==> src/rtl/vga_rect_filler.sv <==
// Rectangle-fill drawing engine feeding the 160x120 back buffer.
// Emits one pixel write per cycle, then handshakes the buffer swap.
module vga_rect_filler #(
  parameter int FB_WIDTH  = 160,
  parameter int FB_HEIGHT = 120,
  parameter int ADDR_W    = 15,
  parameter int COLOR_W   = 24
) (
  input  logic               clk,
  input  logic               rst,
  input  logic               cmd_valid,
  output logic               cmd_ready,
  input  logic [7:0]         cmd_x,
  input  logic [6:0]         cmd_y,
  input  logic [7:0]         cmd_w,
  input  logic [6:0]         cmd_h,
  input  logic [COLOR_W-1:0] cmd_color,
  input  logic               cmd_last,
  output logic               vga_write_en,
  output logic [ADDR_W-1:0]  vga_write_address,
  output logic [COLOR_W-1:0] vga_data,
  output logic               write_done,
  input  logic               swap_done,
  output logic               busy
);

  typedef enum logic [1:0] {
    IDLE,
    FILL,
    DONE,
    WAIT_SWAP
  } state_t;

  localparam logic [8:0]        W9  = 9'(FB_WIDTH);
  localparam logic [7:0]        H8  = 8'(FB_HEIGHT);
  localparam logic [ADDR_W-1:0] ROW = ADDR_W'(FB_WIDTH);

  state_t state, state_d;

  logic [7:0]        x_start;
  logic [7:0]        x_end;
  logic [6:0]        y_end;
  logic [7:0]        x_cur;
  logic [6:0]        y_cur;
  logic [ADDR_W-1:0] row_base;
  logic              last_r;

  logic [8:0]        x_sum;
  logic [7:0]        y_sum;
  logic [7:0]        x_clip;
  logic [6:0]        y_clip;
  logic              empty;
  logic              accept;
  logic              load;
  logic              col_end;
  logic              row_end;
  logic              px_last;
  logic [ADDR_W-1:0] y_ext;
  logic [ADDR_W-1:0] y_base;

  assign x_sum  = {1'b0, cmd_x} + {1'b0, cmd_w};
  assign y_sum  = {1'b0, cmd_y} + {1'b0, cmd_h};
  assign x_clip = (x_sum > W9) ? W9[7:0] : x_sum[7:0];
  assign y_clip = (y_sum > H8) ? H8[6:0] : y_sum[6:0];
  assign empty  = (cmd_w == 8'd0) || (cmd_h == 7'd0) ||
                  ({1'b0, cmd_x} >= W9) || ({1'b0, cmd_y} >= H8);

  assign col_end = ((x_cur + 8'd1) == x_end);
  assign row_end = ((y_cur + 7'd1) == y_end);
  assign px_last = col_end && row_end;

  // The final write of a non-last command overlaps the next acceptance.
  assign cmd_ready = (state == IDLE) ||
                     ((state == FILL) && px_last && !last_r);
  assign busy      = (state != IDLE);
  assign accept    = cmd_valid && cmd_ready;
  assign load      = accept && !empty;

  // Constant shift-add of the row stride, evaluated only at acceptance.
  assign y_ext = ADDR_W'(cmd_y);
  always_comb begin
    y_base = '0;
    for (int i = 0; i < 9; i++) begin
      if (W9[i]) y_base = y_base + (y_ext << i);
    end
  end

  always_ff @(posedge clk or negedge rst) begin
    if (!rst) state <= IDLE;
    else      state <= state_d;
  end

  always_comb begin
    state_d = state;
    unique case (state)
      IDLE: begin
        if (accept) begin
          if (!empty)        state_d = FILL;
          else if (cmd_last) state_d = DONE;
        end
      end
      FILL: begin
        if (px_last) begin
          if (last_r)        state_d = DONE;
          else if (load)     state_d = FILL;
          else if (accept)   state_d = cmd_last ? DONE : IDLE;
          else               state_d = IDLE;
        end
      end
      DONE:      state_d = WAIT_SWAP;
      WAIT_SWAP: if (swap_done) state_d = IDLE;
      default:   state_d = IDLE;
    endcase
  end

  always_ff @(posedge clk or negedge rst) begin
    if (!rst) begin
      vga_write_en      <= 1'b0;
      vga_write_address <= '0;
      vga_data          <= '0;
      write_done        <= 1'b0;
      x_start           <= '0;
      x_end             <= '0;
      y_end             <= '0;
      x_cur             <= '0;
      y_cur             <= '0;
      row_base          <= '0;
      last_r            <= 1'b0;
    end else begin
      vga_write_en <= (state_d == FILL);
      write_done   <= (state_d == DONE);
      if (load) begin
        x_start           <= cmd_x;
        x_end             <= x_clip;
        y_end             <= y_clip;
        x_cur             <= cmd_x;
        y_cur             <= cmd_y;
        row_base          <= y_base;
        vga_write_address <= y_base + ADDR_W'(cmd_x);
        vga_data          <= cmd_color;
        last_r            <= cmd_last;
      end else if ((state == FILL) && !px_last) begin
        if (col_end) begin
          x_cur             <= x_start;
          y_cur             <= y_cur + 7'd1;
          row_base          <= row_base + ROW;
          vga_write_address <= row_base + ROW + ADDR_W'(x_start);
        end else begin
          x_cur             <= x_cur + 8'd1;
          vga_write_address <= vga_write_address + ADDR_W'(1);
        end
      end
    end
  end

endmodule

==> config.mk <==
export PLATFORM = asap7
export DESIGN_NAME = vga_rect_filler
export DESIGN_NICKNAME = d
export VERILOG_FILES = /design/src/rtl/vga_rect_filler.sv
export SDC_FILE = /design/constraint.sdc
export NUM_CORES = 1
export LEC_CHECK = 0
export ABC_CLOCK_PERIOD_IN_PS = 520
export BUFFER_PORTS_ARGS = -buffer_cell BUFx2_ASAP7_75t_R
export CORE_MARGIN = 1
export CORE_UTILIZATION = 55
export CORNER = TC
export DETAILED_ROUTE_END_ITERATION = 16
export PLACE_DENSITY = 0.81
export SLEW_MARGIN = 20
export SYNTH_ARGS = -nofsm -noshare
export SYNTH_HDL_FRONTEND = slang
export SYNTH_SLANG_ARGS = --single-unit
==> constraint.sdc <==
# times in ps, capacitances in fF
create_clock -name clk -period 520 [get_ports clk]
set_input_delay 26 -clock clk [delete_from_list [all_inputs] [get_ports clk]]
set_output_delay 26 -clock clk [all_outputs]
set_load 0.5 [all_outputs]
==> flow_summary_export.csv <==
group,metric,value,unit
run_status,status,"complete, no violations",
worst_setup_path,crit_start,"y_cur[2]",
sta,finalMaxSlewViolations,0,
final_layout,final_common_cell,"BUFx2",
cts,cts-root-buf,"BUFx4",
final_layout,drive_gt1_share,34.9,%
floorplanning,die_y,15.2,µm
logic_synthesis,ys_seq_elements,92,
drt,drtAntennaViolNets,0,
logic_synthesis,yosysWarnings,1,
drt,drtIter0Drc,206,
drt,drt_wl_total,2040,µm
hold_path,hold_end,"x_start[6]",
place,io_buffers,101,
worst_setup_path,ff2ff_path_depth,9,
place,place.gp.congestion,0.562,
sta,post-route-period-util,96.8,%
drt,dr.pass1.iters,4,
worst_setup_path,cp.arrival,478,ps
final_layout,final_cell_mix,"BUFx2 (146), INVx1 (114), DFFASRHQNx1 (92), TIEHIx1 (92), AND3x1 (74)",
worst_setup_path,cp-end-kind,"primary output",
floorplanning,row_count,48,
cts,numClockSinks,92,
logic_synthesis,synthDistinctLibCells,39,
worst_setup_path,path_max_fanout,16,
floorplanning,ios,102,
worst_setup_path,reg2reg_slack,41,ps
cts,worstSkewPairLatency,67,ps
final_layout,nets,1013,
cts,cts_tree,"built",
place,hpwl,1500,µm
floorplanning,core_area,171,µm²
worst_setup_path,r2r-end,"x_cur[3]",
drt,route.detailed.drc,0,
power_and_ir_drop,p_leak,77.0,nW
sta,relSlewSlack,56.2,%
global_routing,grt_pass1_wl,3210,µm
drt,wl_per_cell,1.97,µm
hold_path,hold_start,"cmd_x[6]",
flow_run,maxCapViolations,0,
final_layout,area_growth,19.1,%
logic_synthesis,yosysSeqAreaShare,36.4,%
sta,finalSetupTns,0,ps
global_routing,track_usage,10.9,%
global_routing,grt_overflow_total,0,
cts,cts.path.max_buffers,2,
logic_synthesis,syn_area,95.9,µm²
final_layout,antenna_cells,0,
floorplanning,dieArea,231,µm²
place,post-place-ws,38.4,ps
sta,worstMarginPinSlew,140,ps
global_routing,grt_pass1_vias,6733,
sta,setup_violations,0,
sta,fmax,1990,MHz
worst_setup_path,critPathLaunchType,"flip-flop",
logic_synthesis,async_flop_share,100,%
hold_path,min_path_type,"in -> reg",
worst_setup_path,reg2reg_from,"y_cur[2]",
sta,fin_ws,16.4,ps
hold_path,whs_path_depth,3,
power_and_ir_drop,cellPowerDensity,11400,nW/µm²
logic_synthesis,synth_cells,706,
sta,hold_violations,0,
worst_setup_path,cp.required,494,ps
sta,min_period,504,ps
sta,rsz0062_at_grt,"false",
worst_setup_path,critPathKind,"reg -> out",
floorplanning,die_x,15.2,µm
logic_synthesis,syn_area_per_cell,0.136,µm²
power_and_ir_drop,irDropWorstVdd,3.21,mV
cts,htreeDepth,3,
logic_synthesis,synthFlopType,"DFFASRHQNx1",
sta,clock_skew,4.91,ps
cts,numCtsBuffers,9,
floorplanning,initial_utilization,56.2,%
global_routing,grt_max_degree,70,
cts,clkTransAtPathRegs,28,ps
drt,via_count,7461,
drt,via_per_inst,7.19,
what timing repair did:
action,CTS,global route
gates resized for setup,0,1
hold buffers,38,7
setup buffers,0,3
setup endpoints to repair,0,1
hold endpoints to repair,67,46
power by group:
part	internal, mW	switching, mW	total [mW]	leakage (nW)
sequential	0.348	0.0902	0.438	16.0
combinational	0.393	0.348	0.742	58.8
clock	0.0519	0.0741	0.126	2.15
area by class of cell:
class / count / area [µm²]
clock buffer: 12 / 1.37
tap: 96 / 2.80
tie: 92 / 4.02
fill: 909 / 56.5
sequential: 92 / 34.9
timing repair buffer: 168 / 13.2
multi-input combinational: 459 / 52.6
clock inverter: 4 / 0.379
inverter: 114 / 4.99
registers in the layout (all words and copies together), names as in the netlist:
signal / count
x_end: 8
last_r: 1
row_base: 10
y_end: 7
x_cur: 8
vga_write_address: 15
state: 2
vga_data: 24
y_cur: 7
x_start: 8
vga_write_en: 1
write_done: 1
how the worst max path moves through the flow:
| stage | to | slack, ps | cells after the start |
|---|---|---|---|
| global placement | x_end[1] | 43 | 15 |
| finish | cmd_ready | 16 | 9 |
| detailed placement | x_end[3] | 38 | 15 |
| CTS | cmd_ready | 12 | 9 |
| global route | cmd_ready | 2 | 9 |
| floorplan | x_end[1] | 81 | 14 |
metal layers:
metal	wire length (µm)	GRT usage (%)	share of wire [%]
M2	690	25.3	34
M3	977	21.5	48
M4	286	3.30	14
M5	87	3.15	4.3
M6	0	0	0
M7	0	0	0
Yosys cell counts, types with 2 or more instances:
library cell	instances	area, µm²
INVx1	114	4.99
DFFASRHQNx1	92	34.9
AND3x1	74	6.47
AO21x1	71	6.21
XNOR2x2	40	6.42
OR3x1	30	2.62
BUFx2	28	2.04
OA21x2	27	2.76
NAND2x1	26	2.27
AND4x1	19	1.94
AOI21x1	19	2.22
AND2x2	18	1.57
FAx1	18	3.67
OA211x2	16	1.87
AO31x2	11	2.57
OAI21x1	11	1.28
XOR2x2	11	1.76
OR4x1	10	1.02
AO221x1	8	1.17
NOR2x1	8	0.700
OR5x1	8	0.933
BUFx3	7	0.612
AO221x2	5	0.802
BUFx6f	5	0.729
OA31x2	5	1.09
AND5x1	4	0.467
OR2x2	4	0.350
MAJx2	2	0.262
NOR3x1	2	0.321
OA22x2	2	0.292
OAI22x1	2	0.292
XNOR2x1	2	0.350
stage by stage:
stage          cells  utilization (%)  total power, mW  hold WS, ps  cell area (µm²)
3_5_place_dp     971             63.4             1.17         59.9              108
6_report        1037             66.9             1.31         1.85              114
2_1_floorplan    797                -             1.05         4.84             99.9
3_3_place_gp     971             63.4             1.16         59.5              108
5_1_grt         1037             66.9             1.35       0.0170              114
4_1_cts         1025             66.1             1.30        0.452              113
cell families after synthesis:
family / Yosys count / share of synthesized area [%]
AND/OR/NAND/NOR: 205 / 19.8
AO/OA/AOI/OAI: 181 / 22.1
buffers and inverters: 154 / 8.73
flip-flops: 92 / 36.4
XOR/XNOR: 53 / 8.89
adder cells (fa/ha/maj): 20 / 4.11
other: 1 / 0.0456
worst max-delay path, cell delays in order, from the launching register on:
cell and delay, ps:
DFFASRHQNx1 74, OR4x1 53, OR2x2 36, XNOR2x1 23, OR4x1 38, OR5x2 70, OAI21x1 30, BUFx3 39
AND2x2 27, BUFx2 18
(Power assumes the default switching activity.)
